This design was run with modified .lib files in place of the original ASAP7 PDK's. Gate delays, capacitances and power were changed (see the excerpt below), so these are not the results of the original ASAP7. The PDK's .lef, .gds and wire RC files are unchanged.

[src/rtl/queue_ctrl.sv]
// queue_ctrl: synchronous FIFO queue controller with registered read data,
// registered occupancy flags and drive for a downstream up/down tally counter.
// Optional feature macro: QUEUE_CTRL_ERR_EN adds sticky err_ovf / err_udf.
// Ports:
//   clk, rst (sync, active-high), flush (sync clear)
//   wr_en/wr_data     push request and data
//   rd_en             pop request
//   rd_data/rd_valid  popped entry, valid the cycle after the accepting edge
//   full/empty/count  registered occupancy
//   cnt_load/cnt_en/cnt_d/cnt_value  tally counter load/enable/dir/value
//   err_ovf/err_udf   sticky push-on-full / pop-on-empty (macro only)
module queue_ctrl #(
    parameter int DW = 8,
    parameter int AW = 4
) (
    input  logic          clk,
    input  logic          rst,
    input  logic          flush,
    input  logic          wr_en,
    input  logic [DW-1:0] wr_data,
    input  logic          rd_en,
    output logic [DW-1:0] rd_data,
    output logic          rd_valid,
    output logic          full,
    output logic          empty,
    output logic [AW:0]   count,
    output logic          cnt_load,
    output logic          cnt_en,
    output logic          cnt_d,
    output logic [AW:0]   cnt_value
`ifdef QUEUE_CTRL_ERR_EN
    ,
    output logic          err_ovf,
    output logic          err_udf
`endif
);

    localparam logic [AW:0] DEPTH = {1'b1, {AW{1'b0}}};

    logic [DW-1:0] mem_q [2**AW];
    logic [AW-1:0] wr_ptr_q, wr_ptr_d;
    logic [AW-1:0] rd_ptr_q, rd_ptr_d;
    logic [AW:0]   count_q, count_d;
    logic          full_q, empty_q;
    logic [DW-1:0] rd_data_q;
    logic          rd_valid_q;
    logic          wr_acc, rd_acc;

    // rst and flush both block acceptance so the tally counter never
    // sees an enable while it is being loaded.
    assign wr_acc = wr_en & ~full_q & ~flush & ~rst;
    assign rd_acc = rd_en & ~empty_q & ~flush & ~rst;

    always_comb begin
        wr_ptr_d = wr_ptr_q;
        rd_ptr_d = rd_ptr_q;
        count_d  = count_q;
        if (wr_acc) wr_ptr_d = wr_ptr_q + AW'(1);
        if (rd_acc) rd_ptr_d = rd_ptr_q + AW'(1);
        if (wr_acc && !rd_acc) count_d = count_q + (AW+1)'(1);
        if (rd_acc && !wr_acc) count_d = count_q - (AW+1)'(1);
        if (rst || flush) begin
            wr_ptr_d = '0;
            rd_ptr_d = '0;
            count_d  = '0;
        end
    end

    always_ff @(posedge clk) begin
        if (rst) begin
            wr_ptr_q   <= '0;
            rd_ptr_q   <= '0;
            count_q    <= '0;
            full_q     <= 1'b0;
            empty_q    <= 1'b1;
            rd_valid_q <= 1'b0;
            rd_data_q  <= '0;
        end else begin
            wr_ptr_q   <= wr_ptr_d;
            rd_ptr_q   <= rd_ptr_d;
            count_q    <= count_d;
            // Flags track next-state count so they align with count.
            full_q     <= (count_d == DEPTH);
            empty_q    <= (count_d == '0);
            rd_valid_q <= rd_acc;
            if (rd_acc) rd_data_q <= mem_q[rd_ptr_q];
        end
    end

    // Storage is intentionally not reset.
    always_ff @(posedge clk) begin
        if (wr_acc) mem_q[wr_ptr_q] <= wr_data;
    end

    assign rd_data   = rd_data_q;
    assign rd_valid  = rd_valid_q;
    assign full      = full_q;
    assign empty     = empty_q;
    assign count     = count_q;
    assign cnt_load  = rst | flush;
    assign cnt_en    = wr_acc ^ rd_acc;
    assign cnt_d     = rd_acc & ~wr_acc;
    assign cnt_value = '0;

`ifdef QUEUE_CTRL_ERR_EN
    logic err_ovf_q, err_udf_q;

    always_ff @(posedge clk) begin
        if (rst || flush) begin
            err_ovf_q <= 1'b0;
            err_udf_q <= 1'b0;
        end else begin
            if (wr_en && full_q)  err_ovf_q <= 1'b1;
            if (rd_en && empty_q) err_udf_q <= 1'b1;
        end
    end

    assign err_ovf = err_ovf_q;
    assign err_udf = err_udf_q;
`endif

endmodule
[config.mk]
export PLATFORM = asap7
export DESIGN_NAME = queue_ctrl
export DESIGN_NICKNAME = d
export VERILOG_FILES = /design/src/rtl/queue_ctrl.sv
export SDC_FILE = /design/constraint.sdc
export NUM_CORES = 1
export LEC_CHECK = 0
export ABC_CLOCK_PERIOD_IN_PS = 900
export BUFFER_PORTS_ARGS = -buffer_cell BUFx3_ASAP7_75t_R
export CAP_MARGIN = 20
export CORE_MARGIN = 2.5
export CORE_UTILIZATION = 40
export CORNER = WC
export DETAILED_ROUTE_END_ITERATION = 12
export HOLD_SLACK_MARGIN = 8.0
export PLACE_DENSITY = 0.58
export SYNTH_ARGS = -nofsm -noshare
export SYNTH_HDL_FRONTEND = slang
export SYNTH_SLANG_ARGS = --single-unit
export WC_NLDM_LIB_FILES = /design/modified/asap7sc7p5t_AO_RVT_SS_nldm_211120.lib /design/modified/asap7sc7p5t_INVBUF_RVT_SS_nldm_220122.lib /design/modified/asap7sc7p5t_OA_RVT_SS_nldm_211120.lib /design/modified/asap7sc7p5t_SIMPLE_RVT_SS_nldm_211120.lib /design/modified/asap7sc7p5t_SEQ_RVT_SS_nldm_220123.lib
[constraint.sdc]
# times in ps, capacitances in fF
create_clock -name clk -period 900 [get_ports clk]
set_input_delay 45 -clock clk [delete_from_list [all_inputs] [get_ports clk]]
set_output_delay 45 -clock clk [all_outputs]
set_load 3 [all_outputs]
[asap7_excerpts/config.mk]
# Some lines of asap7/config.mk
# The design's config.mk overrides what is set with ?=.
export DONT_USE_CELLS          = *x1p*_ASAP7* *xp*_ASAP7*
export DONT_USE_CELLS          += SDF* ICG*
export IO_PLACER_H             ?= M4
export IO_PLACER_V             ?= M5
export MIN_ROUTING_LAYER       ?= M2
export MIN_CLK_ROUTING_LAYER   ?= M4
export MAX_ROUTING_LAYER       ?= M7
[asap7_excerpts/tech.lef]
# Some lines of asap7/lef/asap7_tech_1x_201209.lef
LAYER M2
  TYPE ROUTING ;
  DIRECTION HORIZONTAL ;
  WIDTH 0.018 ;
  PITCH 0.045 0.036 ;
END M2
LAYER M3
  TYPE ROUTING ;
  DIRECTION VERTICAL ;
  PITCH 0.036 ;
  WIDTH 0.018 ;
END M3
LAYER M4
  TYPE ROUTING ;
  DIRECTION HORIZONTAL ;
  PITCH 0.048 ;
  WIDTH 0.024 ;
END M4
LAYER M5
  TYPE ROUTING ;
  DIRECTION VERTICAL ;
  PITCH 0.048 ;
  WIDTH 0.024 ;
END M5
LAYER M6
  TYPE ROUTING ;
  DIRECTION HORIZONTAL ;
  PITCH 0.064 ;
  WIDTH 0.032 ;
END M6
LAYER M7
  TYPE ROUTING ;
  DIRECTION VERTICAL ;
  PITCH 0.064 ;
  WIDTH 0.032 ;
  TYPE ROUTING ;
  DIRECTION VERTICAL ;
END M7
# Some lines of asap7/lef/asap7sc7p5t_28_R_1x_220121a.lef
SITE asap7sc7p5t
  CLASS CORE ;
  SIZE 0.054 BY 0.270 ;
END asap7sc7p5t
[asap7_excerpts/setRC.tcl]
# Some lines of asap7/setRC.tcl
# Resistance in kohm and capacitance in fF, per um of wire. Final timing uses extracted values instead.
set_layer_rc -layer M2 -resistance 4.62311E-02 -capacitance 1.84542E-01
set_layer_rc -layer M3 -resistance 3.63251E-02 -capacitance 1.53955E-01
set_layer_rc -layer M4 -resistance 2.03083E-02 -capacitance 1.89434E-01
set_layer_rc -layer M5 -resistance 1.93005E-02 -capacitance 1.71593E-01
set_layer_rc -layer M6 -resistance 1.18619E-02 -capacitance 1.76146E-01
set_layer_rc -layer M7 -resistance 1.25311E-02 -capacitance 1.47030E-01
set_wire_rc -signal -resistance 3.23151E-02 -capacitance 1.73323E-01
set_wire_rc -clock -resistance 5.13971E-02 -capacitance 1.44549E-01
[asap7_excerpts/modified/cells.lib]
/* modified .lib (not the original values) */
/* An excerpt, not the whole library; the values are the modified ones that the flow read. Cells:
   for some kinds of gate, the type with the most total area after synthesis of the first run. Some
   cells of the worst setup path after layout of the first run are included. Some of that path's
   arcs have their delay table, with only the index points near the path's slews and loads. Where
   several tables fit an arc's edges, the slowest sets its delay; tables that set no delay on this
   path are left out. The other tables are samples, cut to their first index points. All files have
   the units and conditions of the first. Everything else is left out. */
/* /design/modified/asap7sc7p5t_AO_RVT_SS_nldm_211120.lib (modified) */
library (asap7sc7p5t_AO_RVT_SS_nldm_211120) {
  delay_model : table_lookup;
  capacitive_load_unit (1,ff);
  leakage_power_unit : "1pW";
  time_unit : "1ps";
  voltage_unit : "1V";
  nom_voltage : 0.63;
  lu_table_template (delay_template_7x7_x1) {
    variable_1 : input_net_transition;
    variable_2 : total_output_net_capacitance;
  }
  cell (AO21x1_ASAP7_75t_R) {
    area : 0.08748;
    leakage_power () {
      value : 1132.85;
    }
    pin (Y) {
      direction : output;
      function : "(A1 * A2) + (B)";
      max_capacitance : 46.08;
      timing () {
        related_pin : "A1";
        timing_sense : positive_unate;
        timing_type : combinational;
        cell_rise (delay_template_7x7_x1) {
          index_1 ("5, 10, 20");
          index_2 ("0.72, 1.44");
          values ( \
            "22.3227, 27.0728", \
            "23.465, 28.2179", \
            "25.6744, 30.3963" \
          );
        }
      }
    }
    pin (A1) {
      direction : input;
      capacitance : 0.488781;
    }
    pin (A2) {
      direction : input;
      capacitance : 0.501839;
    }
    pin (B) {
      direction : input;
      capacitance : 0.502684;
    }
  }
}
/* /design/modified/asap7sc7p5t_INVBUF_RVT_SS_nldm_220122.lib (modified) */
library (asap7sc7p5t_INVBUF_RVT_SS_nldm_211120) {
  lu_table_template (delay_template_7x7_x1) {
    variable_1 : input_net_transition;
    variable_2 : total_output_net_capacitance;
  }
  cell (BUFx6f_ASAP7_75t_R) {
    area : 0.1458;
    leakage_power () {
      value : 2263.08;
    }
    pin (Y) {
      direction : output;
      function : "A";
      max_capacitance : 184.32;
      timing () {
        related_pin : "A";
        timing_sense : positive_unate;
        timing_type : combinational;
        cell_rise (delay_template_7x7_x1) {
          index_1 ("80, 160, 320");
          index_2 ("46.08, 92.16");
          values ( \
            "86.8875, 134.521", \
            "99.9485, 147.545", \
            "117.761, 165.296" \
          );
        }
      }
    }
    pin (A) {
      direction : input;
      capacitance : 1.15282;
    }
  }
  cell (INVx1_ASAP7_75t_R) {
    area : 0.04374;
    leakage_power () {
      value : 396.008;
    }
    pin (Y) {
      direction : output;
      function : "!A";
      max_capacitance : 46.08;
      timing () {
        related_pin : "A";
        timing_sense : negative_unate;
        timing_type : combinational;
        cell_rise (delay_template_7x7_x1) {
          index_1 ("5, 10");
          index_2 ("0.72, 1.44, 2.88");
          values ( \
            "8.64435, 12.7223, 20.7745", \
            "10.1838, 14.2898, 22.3513" \
          );
        }
      }
    }
    pin (A) {
      direction : input;
      capacitance : 0.752396;
    }
  }
}
/* /design/modified/asap7sc7p5t_OA_RVT_SS_nldm_211120.lib (modified) */
library (asap7sc7p5t_OA_RVT_SS_nldm_211120) {
  lu_table_template (delay_template_7x7_x1) {
    variable_1 : input_net_transition;
    variable_2 : total_output_net_capacitance;
  }
  power_lut_template (power_template_7x7_x1) {
    variable_1 : input_transition_time;
    variable_2 : total_output_net_capacitance;
  }
  cell (OA211x2_ASAP7_75t_R) {
    area : 0.11664;
    pin (Y) {
      direction : output;
      function : "(A1 * B * C) + (A2 * B * C)";
      max_capacitance : 92.16;
      timing () {
        related_pin : "C";
        timing_sense : positive_unate;
        timing_type : combinational;
        when : "(A1 * A2 * B)";
        cell_fall (delay_template_7x7_x1) {
          index_1 ("20, 40, 80");
          index_2 ("1.44, 2.88, 5.76");
          values ( \
            "56.0379, 61.8895, 71.0085", \
            "62.9411, 68.7599, 77.921", \
            "76.9442, 82.6896, 91.8538" \
          );
        }
      }
    }
    pin (A1) {
      direction : input;
      capacitance : 0.61995;
    }
    pin (A2) {
      direction : input;
      capacitance : 0.659522;
    }
    pin (B) {
      direction : input;
      capacitance : 0.499971;
    }
    pin (C) {
      direction : input;
      capacitance : 0.513964;
    }
  }
  cell (OA21x2_ASAP7_75t_R) {
    area : 0.10206;
    leakage_power () {
      value : 1647.15;
    }
    pin (Y) {
      direction : output;
      function : "(A1 * B) + (A2 * B)";
      max_capacitance : 92.16;
      internal_power () {
        related_pin : "B";
        when : "(!A1 * A2)";
        rise_power (power_template_7x7_x1) {
          index_1 ("5, 10");
          index_2 ("1.44, 2.88");
          values ( \
            "0.141784, 0.148012", \
            "0.1398, 0.145809" \
          );
        }
      }
    }
    pin (A1) {
      direction : input;
      capacitance : 0.702817;
    }
    pin (A2) {
      direction : input;
      capacitance : 0.743806;
    }
    pin (B) {
      direction : input;
      capacitance : 0.728303;
    }
  }
}
/* /design/modified/asap7sc7p5t_SIMPLE_RVT_SS_nldm_211120.lib (modified) */
library (asap7sc7p5t_SIMPLE_RVT_SS_nldm_211120) {
  lu_table_template (delay_template_7x7_x1) {
    variable_1 : input_net_transition;
    variable_2 : total_output_net_capacitance;
  }
  power_lut_template (power_template_7x7_x1) {
    variable_1 : input_transition_time;
    variable_2 : total_output_net_capacitance;
  }
  cell (AND3x1_ASAP7_75t_R) {
    area : 0.08748;
    leakage_power () {
      value : 588.042;
    }
    pin (Y) {
      direction : output;
      function : "(A * B * C)";
      max_capacitance : 46.08;
    }
    pin (A) {
      direction : input;
      capacitance : 0.565128;
    }
    pin (B) {
      direction : input;
      capacitance : 0.526467;
    }
    pin (C) {
      direction : input;
      capacitance : 0.525653;
    }
  }
  cell (AND4x1_ASAP7_75t_R) {
    area : 0.10206;
    pin (Y) {
      direction : output;
      function : "(A * B * C * D)";
      max_capacitance : 46.08;
      timing () {
        related_pin : "D";
        timing_sense : positive_unate;
        timing_type : combinational;
        cell_fall (delay_template_7x7_x1) {
          index_1 ("10, 20, 40");
          index_2 ("0.72, 1.44, 2.88");
          values ( \
            "22.2164, 25.849, 32.4227", \
            "25.3391, 28.9794, 35.5421", \
            "31.2502, 34.9186, 41.4878" \
          );
        }
      }
    }
    pin (A) {
      direction : input;
      capacitance : 0.569653;
    }
    pin (B) {
      direction : input;
      capacitance : 0.526269;
    }
    pin (C) {
      direction : input;
      capacitance : 0.522528;
    }
    pin (D) {
      direction : input;
      capacitance : 0.542275;
    }
  }
  cell (NAND2x1_ASAP7_75t_R) {
    area : 0.08748;
    leakage_power () {
      value : 571.144;
    }
    pin (Y) {
      direction : output;
      function : "(!A) + (!B)";
      max_capacitance : 46.08;
      timing () {
        related_pin : "B";
        timing_sense : negative_unate;
        timing_type : combinational;
        cell_fall (delay_template_7x7_x1) {
          index_1 ("80, 160, 320");
          index_2 ("0.72, 1.44");
          values ( \
            "22.3321, 29.1742", \
            "28.0892, 37.6515", \
            "34.3035, 47.3401" \
          );
        }
      }
      internal_power () {
        related_pin : "B";
        rise_power (power_template_7x7_x1) {
          index_1 ("5, 10, 20");
          index_2 ("0.72, 1.44");
          values ( \
            "0.139351, 0.143709", \
            "0.133628, 0.139085", \
            "0.129183, 0.132127" \
          );
        }
      }
    }
    pin (A) {
      direction : input;
      capacitance : 0.924899;
    }
    pin (B) {
      direction : input;
      capacitance : 0.924444;
    }
  }
  cell (NOR2x1_ASAP7_75t_R) {
    area : 0.08748;
    leakage_power () {
      value : 473.385;
    }
    pin (Y) {
      direction : output;
      function : "(!A * !B)";
      max_capacitance : 46.08;
      timing () {
        related_pin : "A";
        timing_sense : negative_unate;
        timing_type : combinational;
        cell_rise (delay_template_7x7_x1) {
          index_1 ("5, 10");
          index_2 ("0.72, 1.44, 2.88");
          values ( \
            "12.2713, 16.3634, 24.4583", \
            "13.7076, 17.83, 25.9582" \
          );
        }
      }
    }
    pin (A) {
      direction : input;
      capacitance : 1.30688;
    }
    pin (B) {
      direction : input;
      capacitance : 1.32836;
    }
  }
  cell (OR3x1_ASAP7_75t_R) {
    area : 0.08748;
    leakage_power () {
      value : 576.835;
    }
    pin (Y) {
      direction : output;
      function : "(A) + (B) + (C)";
      max_capacitance : 46.08;
      timing () {
        related_pin : "C";
        timing_sense : positive_unate;
        timing_type : combinational;
        cell_fall (delay_template_7x7_x1) {
          index_1 ("10, 20, 40, 80");
          index_2 ("0.72, 1.44, 2.88");
          values ( \
            "34.0981, 38.3558, 45.3231", \
            "35.6431, 39.8943, 46.8462", \
            "38.4704, 42.7164, 49.6446", \
            "43.0134, 47.4256, 54.5223" \
          );
        }
      }
    }
    pin (A) {
      direction : input;
      capacitance : 0.571146;
    }
    pin (B) {
      direction : input;
      capacitance : 0.531339;
    }
    pin (C) {
      direction : input;
      capacitance : 0.531881;
    }
  }
  cell (TIELOx1_ASAP7_75t_R) {
    area : 0.04374;
    leakage_power () {
      value : 1.28705;
    }
    pin (L) {
      direction : output;
      function : "0";
    }
  }
  cell (XNOR2x2_ASAP7_75t_R) {
    area : 0.16038;
    leakage_power () {
      value : 1213.59;
    }
    pin (Y) {
      direction : output;
      function : "(A * B) + (!A * !B)";
      max_capacitance : 92.16;
      timing () {
        related_pin : "A";
        timing_sense : positive_unate;
        timing_type : combinational;
        when : "B";
        cell_rise (delay_template_7x7_x1) {
          index_1 ("5, 10");
          index_2 ("1.44, 2.88");
          values ( \
            "23.5249, 27.8664", \
            "24.5012, 28.8443" \
          );
        }
      }
    }
    pin (A) {
      direction : input;
      capacitance : 0.893169;
    }
    pin (B) {
      direction : input;
      capacitance : 0.850203;
    }
  }
}
/* /design/modified/asap7sc7p5t_SEQ_RVT_SS_nldm_220123.lib (modified) */
library (asap7sc7p5t_SEQ_RVT_SS_nldm_220123) {
  lu_table_template (delay_template_7x7) {
    variable_1 : input_net_transition;
    variable_2 : total_output_net_capacitance;
  }
  power_lut_template (passive_power_template_7x1) {
    variable_1 : input_transition_time;
  }
  cell (DFFHQNx1_ASAP7_75t_R) {
    area : 0.2916;
    leakage_power () {
      value : 1385.23;
    }
    pin (QN) {
      direction : output;
      function : "IQN";
      max_capacitance : 46.08;
    }
    pin (CLK) {
      direction : input;
      capacitance : 0.580629;
      internal_power () {
        when : "(!D * !QN)";
        fall_power (passive_power_template_7x1) {
          index_1 ("5, 10, 20");
          values ( \
            "0.397146, 0.395295, 0.39169" \
          );
        }
      }
    }
    pin (D) {
      direction : input;
      capacitance : 0.682144;
    }
    ff (IQN,IQNN) {
      clocked_on : "CLK";
      next_state : "!D";
    }
  }
  cell (DFFHQNx3_ASAP7_75t_R) {
    area : 0.32076;
    pin (QN) {
      direction : output;
      function : "IQN";
      max_capacitance : 92.16;
      timing () {
        related_pin : "CLK";
        timing_sense : non_unate;
        timing_type : rising_edge;
        cell_rise (delay_template_7x7) {
          index_1 ("20, 40, 80");
          index_2 ("23.04, 46.08");
          values ( \
            "117.38, 155.9", \
            "122.415, 160.934", \
            "130.151, 168.672" \
          );
        }
      }
    }
    pin (CLK) {
      direction : input;
      capacitance : 0.581716;
    }
    pin (D) {
      direction : input;
      capacitance : 0.682552;
    }
    ff (IQN,IQNN) {
      clocked_on : "CLK";
      next_state : "!D";
    }
  }
}
The following results are with the modified .lib, not the original.
======== Word level (Yosys, flattened, before mapping) ========
Memories as Yosys holds them, arrays and structs flattened. A register that Yosys moved wholly into a read port is not among the register bits.
Index checks and enable logic that the tools add are counted.
cells by class
  add/sub/neg operators ................... 4
  eq/ne operators ......................... 1
  mux-type cells .......................... 5
  bitwise gates (word level) .............. 14
  reductions and logical operators ........ 7
operator list
  cell                 count
  $mux 5               3
  $add 4x1->4 const B  2
  $and 1x1->1          7
  $add 5x1->5 const B  1
  $eq 5x5->1 const B   1
  $logic_not 5->1      1
  $not 1->1            5
  $sub 5x1->5 const B  1
  $logic_and 1x1->1    2
  $logic_not 1->1      2
  $mux 1               2
  $reduce_or 2->1      1
  $logic_or 1x1->1     1
  $or 1x1->1           1
  $xor 1x1->1          1
storage, ports and cells
  register bits ........................... 16
  RAM bits ................................ 128
  bits of input ports ..................... 13
  output and inout port bits .............. 24
  word-level logic and storage cells ...... 38
  memories kept ........................... 1
memory list
  memory  depth  width  read ports  clocked after memory_dff  write ports  RTL line  RTL
  mem_q   16     8      1           1                         1            40        logic [DW-1:0] mem_q [2**AW];

======== Logic depth before layout (Yosys ltp) ========
Gate-level depths: netlist of the first run.
  depth after elaboration ................. 10
  depth in mapped cells ................... 8
  gate-level depth less buffers ........... 6

======== Worst setup path before layout of the first run ========
No wires, ideal clock.
  kind .................................... reg-to-reg
  from .................................... register full_q (netlist: full)
  to ...................................... memory mem_q[0][5]
  setup time .............................. 21.0 ps
  arrival time ............................ 303.9 ps
  data required time ...................... 879.0 ps
  path slack .............................. 575.0 ps
  stages on the path, launching flop included .. 8
  buffers on the path ..................... 2
  clock period less this slack ............ 325.0 ps
  path through ............................ DFFHQNx1 -> AND2x4 -> AND4x1 -> BUFx6f -> NAND2x2 -> BUFx6f -> NAND2x1 -> OA21x2
on the way
  longest elaborated chain between the ends .. 6
RTL lines
  element                       RTL line  RTL
  start, declared               44        logic full_q, empty_q;
  start signal, assigned        83        full_q <= (count_d == DEPTH);
  $not 1->1                     51        assign wr_acc = wr_en & ~full_q & ~flush & ~rst;
  $and 1x1->1 (3 in a row)      51
  $mux 1                        92        if (wr_acc) mem_q[wr_ptr_q] <= wr_data;
  $mux 1 (not written as such)  92
  end, declared                 40
No other way between the ends.

======== Cells and area after synthesis of the first run, for the excerpt's cell types ========
instances and area
  library cell      count  total area (µm²)
  DFFHQNx1          152    44.323
  NAND2x1           165    14.434
  OA21x2            105    10.716
  OA211x2           64     7.465
  AND3x1            47     4.112
  INVx1             90     3.937
  OR3x1             45     3.937
  AO21x1            44     3.849
  BUFx6f            16     2.333
  AND4x1            14     1.429
  XNOR2x2           7      1.123
  NOR2x1            2      0.175
  TIELOx1           1      0.044
  other types (22)  95     9.783
  all cells         847    107.659

======== Cell delays on the worst setup path of the routed design of the first run ========
Extracted parasitics: loads include the wires, and delays are computed at the effective capacitance, not at the whole load.
start of the path
  kind .................................... reg-to-reg
  launch clock arrival .................... 121.1 ps
arc by arc
  library cell  timing arc  edges       wire delay to the input (ps)  input transition (ps)  output load (fF)  arc delay (ps)
  DFFHQNx3      CLK->QN     rise->rise  0.0                           25.8                   38.11             133.7
  BUFx6f        A->Y        rise->rise  3.2                           171.0                  83.81             116.3
  NAND2x1       B->Y        rise->fall  43.8                          258.1                  0.57              29.4
  OA211x2       C->Y        fall->fall  0.0                           47.1                   0.59              62.0
  OR3x1         C->Y        fall->fall  0.0                           23.3                   1.57              40.8
  AND4x1        D->Y        fall->fall  0.3                           23.8                   0.78              26.7
  OR3x1         C->Y        fall->fall  0.1                           13.5                   0.72              34.7
at the end point
  arrival time ............................ 612.4 ps
  data required time ...................... 1014.0 ps
  path slack .............................. 401.6 ps

The following results are with the modified .lib, not the original.
==> results.ini, run 1 <==
[run_status]
status=finished clean

[power_and_ir_drop]
p_switching_uw=94.3
power.share.combinational_pct=6.4
p_seq_share_pct=38.2
power.density_cell_area_nw_per_um2=3390
switching_share_pct=24.3
total_leakage_power_uw=0.816
power.ir.vdd_worst_mv=1.82
internal-power_uw=293
clkPwrFrac_pct=55.5
total_power_consumption_of_the_routed_design_uw=388

[cells_and_area]
drive_gt1_share_pct=33.0
finalInstanceArea_um2=115
diodes=0
syn_to_final_growth_pct=6.50
fin_nets=860

[synthesis]
yosys_register_bits=152
synthesis.instances=847
post_synth_num_cell_types=35
syn_area_um2=108
synth_async_sr_flop_share_pct=0
synth_flop_cell=DFFHQNx1_ASAP7_75t_R
synth.area.top_cells=DFFHQNx1_ASAP7_75t_R (41%), NAND2x1_ASAP7_75t_R (13%), OA21x2_ASAP7_75t_R (10%)
synth.largest_area_cell=DFFHQNx1_ASAP7_75t_R
post-synth-top-area-fraction_pct=41.2
postSynthAreaPerCell_um2=0.127
sequential_element_share_of_the_synthesized_area_pct=41.2
synth-warning-count=1

[die]
io_pins=37
floorplan.rows=60
initial_core_util_pct=40.6
area_of_the_core_region_um2=265
die-height_um=21.4
fp.dieW_um=21.4
design.die.area_um2=458

[sta]
setup_viol=0
fin_worst_skew_ps=8.62
post-route-min-period_ps=498
timing.slew.headroom_pct=18.6
grt_setup_unrepaired=no
hold_violations=0
worst_hold_slack_ps=17.3
final.setup.worst_slack_ps=402
timing.setup.tns_ps=0
tightestPinTransition_ps=260
maxClockFrequency_ghz=2.01
fin_crit_sh_pct=55.4
slew_viol_final=0

[critical_path]
critPathSlowestCell=DFFHQNx3_ASAP7_75t_R
cpPeakStageDelay_ps=134
worstPathMaxFanout=90
setup.worst_path.class=flip-flop to flip-flop
worst_setup_path_start_kind=flip-flop
worstSetupEndpointType=flip-flop
crit_required_ps=1014
setup_slack_of_the_worst_register_to_register_path_ps=402
worstRegToRegCells=6
cp_data_arrival_time_ps=612
crit_path_cell_trace=BUFx6f -> NAND2x1 -> OA211x2 -> OR3x1 -> AND4x1 -> OR3x1
critical_path.reg2reg.startpoint=rd_ptr_q[0]
worstReg2RegEnd=rd_data[7]
crit_path_frequent_cell=OR3x1_ASAP7_75t_R

[route]
detail_route.iter0.violations=139
route.detailed.drc=0
number_of_vias_per_cell_after_detailed_routing=7.19
first_pass_iters=4
route.vias.total=7051
antenna_nets_post_route=0
wl_mm=2.24
routed_wire_length_per_instance_um=2.29

[global_routing]
grt_overflow=0
grt_pass1_wl_mm=3.46
grt_max_degree=91
gr_util_all_layers_pct=5.93
first_global_vias=6210

[placed_design]
placement.io_buffers=31
sum_of_net_half_perimeters_after_detailed_placement_mm=1.41
place_worst_setup_slack_ps=369
dpl_cell_area_um2=107
globalplace.congestion=0.523

[worst_hold_path]
min_path_cells=3
min-delay-path-class=input pin to flip-flop
hold_path.startpoint=wr_data[7]
worstHoldEndpoint=mem_q[4][7]

[clocking]
post_cts.repair.setup_buffers=0
tritoncts=built
count_of_clock_tree_sinks=152
cts_max_path_buffers=2
cts_resized=0
cts-buffers-inserted=17
clk_root_buffer_cell=BUFx4_ASAP7_75t_R
clk_pin_slew_ps=27
worst_skew_pair.late_latency_ps=122
cts.htree.levels=4

[flow_run]
max_cap_violations=0

[final cells by class]
cell class                 instances  area, um2
clock buffer                      23       5.76
clock inverter                     9      0.860
fill                            1353        150
inverter                          93       4.13
multi-input combinational        531       51.9
sequential                       152       44.4
tap                              120       3.50
tie                                5      0.219
timing repair buffer              47       3.95
[synthesized netlist by cell type, types with 2 or more instances]
library cell          count
AND2x2_ASAP7_75t_R       13
AND3x1_ASAP7_75t_R       47
AND4x1_ASAP7_75t_R       14
AND4x2_ASAP7_75t_R        2
AND5x1_ASAP7_75t_R        2
AO21x1_ASAP7_75t_R       44
BUFx12f_ASAP7_75t_R       3
BUFx2_ASAP7_75t_R        27
BUFx3_ASAP7_75t_R        21
BUFx4f_ASAP7_75t_R        3
BUFx6f_ASAP7_75t_R       16
DFFHQNx1_ASAP7_75t_R    152
INVx1_ASAP7_75t_R        90
INVx2_ASAP7_75t_R         2
NAND2x1_ASAP7_75t_R     165
NAND2x2_ASAP7_75t_R       4
NOR2x1_ASAP7_75t_R        2
OA211x2_ASAP7_75t_R      64
OA21x2_ASAP7_75t_R      105
OAI21x1_ASAP7_75t_R       2
OR3x1_ASAP7_75t_R        45
OR5x1_ASAP7_75t_R         5
XNOR2x2_ASAP7_75t_R       7
[stage by stage]
step                cells  utilization (%)
CTS                   979             43.2
global route          980             43.3
floorplan             851                -
detailed placement    935             40.4
finish                980             43.3
global placement      935             40.4
[per-layer routing]
layer	track usage [%]	vias to the layer above	wire length, um
M1	-	2819	-
M2	14.5	3984	1000
M3	11.5	213	1090
M4	1.48	35	105
M5	1.25	0	44
M6	0	0	0
M7	0	-	0
[cell usage in the layout, fill, tap and decap left out, drive strengths merged, types with 14 or more instances in the layout]
cell type  count
INV          102
AND3          47
AND4          16
BUF           70
AND2          14
OA21         105
AO21          44
NAND2        169
OA211         64
DFFHQN       152
OR3           45
[what timing repair did]
action                                 in CTS  in global routing
endpoints found under the hold margin     136                  2
hold buffers                               12                  1
setup endpoints to repair                   0                  0
[critical path, delay by kind of cell (launching register included)]
kind | cells | cell delay (ps)
AO/OA/AOI/OAI | 1 | 62
buffers and inverters | 1 | 116
flip-flops | 1 | 134
AND/OR/NAND/NOR | 4 | 132
[flip-flops by register name, indices dropped and copies added (netlist names)]
register / count
wr_ptr_q: 4
empty: 1
rd_valid: 1
rd_data: 8
count: 5
rd_ptr_q: 4
full: 1
mem_q: 128
[cells by family (layout without fill, tap and decap cells)]
group	count (synthesis)	after routing	share of synthesized area (%)
AO/OA/AOI/OAI	218	218	21.2
buffers and inverters	163	172	10.6
XOR/XNOR	8	8	1.19
AND/OR/NAND/NOR	305	305	25.8
flip-flops	152	152	41.2
other	1	5	0.0406
[power groups by stage]
| stage | Sequential (uW) | Combinational [uW] | Clock [uW] |
|---|---|---|---|
| after floorplan | 153 | 20.9 | 0 |
| after global placement | 153 | 23.8 | 0 |
| after detailed placement | 153 | 23.9 | 0 |
| after CTS | 148 | 24.8 | 217 |
| after global routing | 148 | 26.1 | 222 |
| final | 148 | 24.7 | 215 |
[how the worst max path moves through the flow]
stage | endpoint | start | depth (start not counted)
2_1_floorplan | mem_q[0][5] | full | 7
3_3_place_gp | mem_q[2][0] | rst | 6
3_5_place_dp | mem_q[2][3] | rst | 6
4_1_cts | rd_data[1] | rd_ptr_q[0] | 6
5_1_grt | rd_data[7] | rd_ptr_q[0] | 6
6_report | rd_data[7] | rd_ptr_q[0] | 6
Note: power is estimated with default switching activity, not from simulation.
==> inputs of run 2 (changes only) <==
Settings changed: ABC_CLOCK_PERIOD_IN_PS 900 to 470.
Clock period 900 ps to 470 ps, I/O delays scaled along.
The following results are with the modified .lib, not the original.
==> run 2 against run 1 <==
Effect of this change:
- routed wire length increased by 6.9%
- flip-flop and latch count unchanged
- via count increased by 4.7%
- critical path type is now flip-flop to primary output
- clock power increased by 83%
- core utilization increased by 1.1 points
- setup slack got worse by 380 ps
- worst hold slack got worse by 4.1 ps
- count of clock-buffer cells in the layout increased by 1
- non-clock buffer count increased by 43
- largest power group unchanged
==> results.ini, run 2 (synthesized netlist as in run 1, its figures left out) <==
[die]
area_of_the_core_region_um2=265  ; unchanged
die-height_um=21.4  ; unchanged
fp.dieW_um=21.4  ; unchanged
design.die.area_um2=458  ; unchanged
floorplan.rows=60  ; unchanged
initial_core_util_pct=40.6  ; unchanged
io_pins=37  ; unchanged

[sta]
tightestPinTransition_ps=245  ; -15.8 ps
timing.setup.tns_ps=0  ; unchanged
maxClockFrequency_ghz=2.24
setup_viol=0  ; unchanged
post-route-min-period_ps=447
slew_viol_final=0  ; unchanged
hold_violations=0  ; unchanged
worst_hold_slack_ps=13.2  ; -4.06 ps
final.setup.worst_slack_ps=22.9  ; -379 ps
fin_worst_skew_ps=9.00  ; +0.384 ps
fin_crit_sh_pct=95.1
timing.slew.headroom_pct=23.6  ; +4.9 points
grt_setup_unrepaired=no

[critical_path]
worstSetupEndpointType=primary output
worstRegToRegCells=6  ; unchanged
worst_setup_path_start_kind=flip-flop
worstPathMaxFanout=11  ; -88%
setup.worst_path.class=flip-flop to primary output
cpPeakStageDelay_ps=79  ; -55 ps
crit_required_ps=447  ; -568 ps
setup_slack_of_the_worst_register_to_register_path_ps=80  ; -322 ps
cp_data_arrival_time_ps=424  ; -189 ps
critPathSlowestCell=NAND2x1_ASAP7_75t_R
worstReg2RegEnd=rd_data[3]
crit_path_cell_trace=AND2x2 -> NAND2x1 -> XNOR2x2 -> INVx1 -> BUFx3
critical_path.reg2reg.startpoint=rd_ptr_q[0]

[cells_and_area]
largest_register_ff_count=128  ; unchanged
finish.utilization_pct=44.4  ; +1.1 points
top_register=mem_q
mostFrequentLayoutCells=NAND2x1_ASAP7_75t_R (165), DFFHQNx1_ASAP7_75t_R (151), OA21x2_ASAP7_75t_R (105)
finalInstanceArea_um2=118  ; +2.5%
final_common_cell=NAND2x1_ASAP7_75t_R
diodes=0  ; unchanged
syn_to_final_growth_pct=9.20
drive_gt1_share_pct=36.2  ; +3.2 points
fin_nets=903  ; +5.0%

[placed_design]
dpl_cell_area_um2=108  ; +1.2%
placement.io_buffers=31  ; unchanged
place_worst_setup_slack_ps=81.1  ; -288 ps
sum_of_net_half_perimeters_after_detailed_placement_mm=1.47  ; +4.0%
globalplace.congestion=0.534  ; +2.1%

[power_and_ir_drop]
power.density_cell_area_nw_per_um2=6200  ; +83%
power.share.combinational_pct=7.1  ; +0.7 points
p_seq_share_pct=39.0  ; +0.8 points
switching_share_pct=23.9  ; -0.40 points
internal-power_uw=554  ; +89%
total_leakage_power_uw=0.836  ; +2.5%
power.ir.vdd_worst_mv=5.35  ; +190%
clkPwrFrac_pct=53.9  ; -1.6 points
p_switching_uw=174  ; +84%

[worst_hold_path]
hold_path.startpoint=wr_data[1]
worstHoldEndpoint=mem_q[1][1]
min-delay-path-class=input pin to flip-flop
min_path_cells=5  ; +2

[clocking]
post_cts.repair.setup_buffers=0  ; unchanged
count_of_clock_tree_sinks=152  ; unchanged
clk_pin_slew_ps=27  ; about the same
cts-buffers-inserted=17  ; unchanged
worst_skew_pair.late_latency_ps=124  ; about the same
tritoncts=built
cts.htree.levels=4  ; unchanged
cts_resized=0  ; unchanged
clk_root_buffer_cell=BUFx4_ASAP7_75t_R
cts_max_path_buffers=2  ; unchanged

[route]
route.vias.total=7385  ; +4.7%
first_pass_iters=4  ; unchanged
routed_wire_length_per_instance_um=2.34  ; +2.4%
antenna_nets_post_route=0  ; unchanged
route.detailed.drc=0  ; unchanged
wl_mm=2.40  ; +6.9%
detail_route.iter0.violations=174  ; +25%
number_of_vias_per_cell_after_detailed_routing=7.22  ; +0.33%

[global_routing]
first_global_vias=6235  ; +0.40%
gr_util_all_layers_pct=6.24  ; +0.32 points
grt_max_degree=36  ; -60%
grt_pass1_wl_mm=3.56  ; +2.9%
grt_overflow=0  ; unchanged

[run_status]
status=finished clean

[flow_run]
max_cap_violations=0  ; unchanged

## run 2: repair_timing
item / 4_1_cts / 5_1_grt
hold buffers: 39 / 1
hold endpoints to repair: 145 / 1
endpoints found under the setup margin: 0 / 0
## run 2: how the worst max path moves through the flow
stage / from / to / slack (ps) / cells past startpoint
final: empty / cnt_en / 23 / 5
after global routing: empty / cnt_en / 8 / 5
after CTS: empty / cnt_en / 23 / 5
after detailed placement: rst / rd_data[2] / 81 / 7
after global placement: rst / rd_data[2] / 89 / 7
after floorplan: full / mem_q[0][5] / 145 / 7
## run 2: layout make-up
class	count	area (um2)
fillers	1313	148
multi-input cells	531	51.9
flip-flops and latches	152	44.4
repair buffers	90	7.20
clock buffers	24	5.64
inverters	93	4.13
well taps	120	3.50
clock inverters	8	0.627
tie cells	5	0.219
## run 2: per-layer routing
metal / vias to the layer above / GRT usage [%] / wire, um
M3: 327 / 12.0 / 1120
M7: - / 0 / 0
M2: 4101 / 15.5 / 1070
M1: 2905 / - / -
M6: 0 / 0 / 0
M5: 0 / 1.52 / 65
M4: 52 / 1.28 / 143
## run 2: through the flow
step	total power [uW]	std cells
2_1_floorplan	331	851
3_3_place_gp	339	951
3_5_place_dp	339	951
4_1_cts	731	1022
5_1_grt	743	1023
6_report	729	1023
## run 2: critical path, delay by kind of cell (launching register included)
family,cells,cell delay (ps)
flip-flops,1,69
buffers and inverters,2,44
AND/OR/NAND/NOR,2,124
XOR/XNOR,1,62
## run 2: power by group through the flow
| stage | registers, uW | clock network, uW | logic, uW |
|---|---|---|---|
| floorplan | 292 | 0 | 39.5 |
| global placement | 293 | 0 | 45.8 |
| detailed placement | 293 | 0 | 45.9 |
| CTS | 284 | 395 | 51.6 |
| global route | 284 | 405 | 54.1 |
| finish | 284 | 393 | 51.7 |
==> inputs of run 3 (changes only) <==
Settings changed: ABC_CLOCK_PERIOD_IN_PS 470 to default, PLACE_DENSITY 0.58 to 0.6.
Clock period 470 ps to 358 ps, I/O delays scaled along.
The following results are with the modified .lib, not the original.
==> run 3 against run 2 <==
Effect of this change:
- highest routed layer unchanged
- clock power rose by 26%
- critical path type unchanged
- critical path depth down 2
- worst hold slack lost 0.90 ps
- critical endpoint is now cnt_d
==> results.ini, run 3 (synthesized netlist as in run 1, its figures left out) <==
[sta]
grt_setup_unrepaired=yes
tightestPinTransition_ps=178  ; -66.6 ps
setup_viol=0  ; unchanged
final.setup.worst_slack_ps=3.49  ; -19.4 ps
post-route-min-period_ps=355
slew_viol_final=0  ; unchanged
timing.setup.tns_ps=0  ; unchanged
maxClockFrequency_ghz=2.82
fin_crit_sh_pct=99.0
fin_worst_skew_ps=9.34  ; +0.343 ps
timing.slew.headroom_pct=44.4  ; +21 points
hold_violations=0  ; unchanged

[flow_run]
max_cap_violations=0  ; unchanged

[power_and_ir_drop]
switching_share_pct=24.3  ; +0.38 points
power.share.combinational_pct=7.1  ; about the same
p_seq_share_pct=39.8  ; +0.8 points
power.ir.vdd_worst_mv=5.40  ; +0.99%
total_leakage_power_uw=0.856  ; +2.5%
internal-power_uw=707  ; +28%
clkPwrFrac_pct=53.1  ; -0.8 points
power.density_cell_area_nw_per_um2=7860  ; +27%
p_switching_uw=227  ; +30%

[critical_path]
crit_required_ps=340  ; -106 ps
setup.worst_path.class=flip-flop to primary output
worst_setup_path_start_kind=flip-flop
worstPathMaxFanout=5  ; -6
cpPeakStageDelay_ps=70  ; -9 ps
crit_family=simple AND/OR/NAND/NOR gates
crit_path_cell_trace=NAND2x1 -> AND3x1 -> BUFx3
cp_data_arrival_time_ps=337  ; -87 ps
worstSetupEndpointType=primary output
critPathSlowestCell=DFFHQNx1_ASAP7_75t_R
cp_num_cells=3  ; -2
worstRegToRegCells=6  ; unchanged
setup_slack_of_the_worst_register_to_register_path_ps=7  ; -73 ps
path_buf_inv=1  ; -1

[route]
wl_mm=2.24  ; -6.7%
route.detailed.drc=0  ; unchanged
number_of_vias_per_cell_after_detailed_routing=7.03  ; -2.7%
detail_route.iter0.violations=146  ; -16%
first_pass_iters=4  ; unchanged
antenna_nets_post_route=0  ; unchanged
route.vias.total=7250  ; -1.8%
routed_wire_length_per_instance_um=2.17  ; -7.5%

[clocking]
worst_skew_pair.late_latency_ps=123  ; about the same
cts_max_path_buffers=2  ; unchanged
clk_root_buffer_cell=BUFx4_ASAP7_75t_R
tritoncts=built
count_of_clock_tree_sinks=152  ; unchanged
cts.htree.levels=4  ; unchanged
cts-buffers-inserted=17  ; unchanged
clk_pin_slew_ps=25  ; about the same

[placed_design]
dpl_cell_area_um2=110  ; +1.8%
globalplace.congestion=0.533  ; -0.19%
placed_cells=968  ; +1.8%
placement.io_buffers=31  ; unchanged
sum_of_net_half_perimeters_after_detailed_placement_mm=1.47  ; +0.15%
place_worst_setup_slack_ps=11.9  ; -69.2 ps

[die]
fp.dieW_um=21.4  ; unchanged
area_of_the_core_region_um2=265  ; unchanged
initial_core_util_pct=40.6  ; unchanged
io_pins=37  ; unchanged
design.die.area_um2=458  ; unchanged
die-height_um=21.4  ; unchanged
floorplan.rows=60  ; unchanged

[cells_and_area]
drive_gt1_share_pct=37.3  ; +1.1 points
diodes=0  ; unchanged
mostFrequentLayoutCells=NAND2x1_ASAP7_75t_R (162), DFFHQNx1_ASAP7_75t_R (151), OA21x2_ASAP7_75t_R (105)
fin_nets=912  ; +1.0%
top_register=mem_q
largest_register_ff_count=128  ; unchanged
syn_to_final_growth_pct=10.4
layout.cells.non_filler=1032  ; +0.88%
finalInstanceArea_um2=119  ; +1.1%
final_common_cell=NAND2x1_ASAP7_75t_R

[run_status]
status=finished clean

[worst_hold_path]
min_path_cells=5  ; unchanged
min-delay-path-class=input pin to flip-flop

[global_routing]
grt_pass1_wl_mm=3.39  ; -4.7%
gr_util_all_layers_pct=5.82  ; -0.42 points
grt_overflow=0  ; unchanged
grt_max_degree=46  ; +28%
first_global_vias=6315  ; +1.3%

## run 3: changes by cell type in the layout (fill, tap and decap cells not counted), sizes merged
cell / change
BUF: +9
## run 3: layer usage
metal	wire length, um	track usage [%]	up-vias
M6	0	0	0
M7	0	0	-
M4	143	1.40	42
M3	1040	10.9	303
M1	-	-	2923
M5	53	1.50	0
M2	1000	14.5	3982
## run 3: power groups by stage
stage / clock (uW) / sequential, uW / combinational, uW
global route: 514 / 372 / 69.6
detailed placement: 0 / 384 / 61.2
floorplan: 0 / 383 / 51.7
finish: 496 / 372 / 66.4
CTS: 500 / 372 / 66.2
global placement: 0 / 384 / 61.1
## run 3: through the flow
stage / hold WS, ps / total power, uW / util (%)
5_1_grt: 12.2 / 956 / 44.9
3_5_place_dp: 79.0 / 445 / 41.6
6_report: 12.3 / 934 / 44.9
2_1_floorplan: 37.0 / 435 / -
4_1_cts: 9.22 / 938 / 44.8
3_3_place_gp: 78.9 / 445 / 41.6
## run 3: worst paths after layout
kind	from	end
worst max-delay path	full	cnt_d
worst min-delay path	flush	wr_ptr_q[3]
worst max register to register	rd_ptr_q[0]	rd_data[7]
worst min register to register	mem_q[11][0]	mem_q[11][0]
## run 3: worst min-delay path, stage by stage
cell and delay [ps]:
BUFx2_ASAP7_75t_R 19, BUFx3_ASAP7_75t_R 24, NOR2x2_ASAP7_75t_R 25, BUFx2_ASAP7_75t_R 40, AND3x1_ASAP7_75t_R 22
## run 3: final cells by class
class	instances	area [um2]
well taps	120	3.50
multi-input cells	531	52.1
inverters	93	4.13
clock inverters	8	0.671
fillers	1351	146
flip-flops and latches	152	44.4
repair buffers	99	8.57
clock buffers	24	5.32
tie cells	5	0.219
## run 3: repair_timing
item,CTS,global route
setup buffers,5,0
endpoints found under the hold margin,150,0
gates resized for setup,2,3
hold buffers,27,0
setup endpoints to repair,1,12
pin swaps,2,0
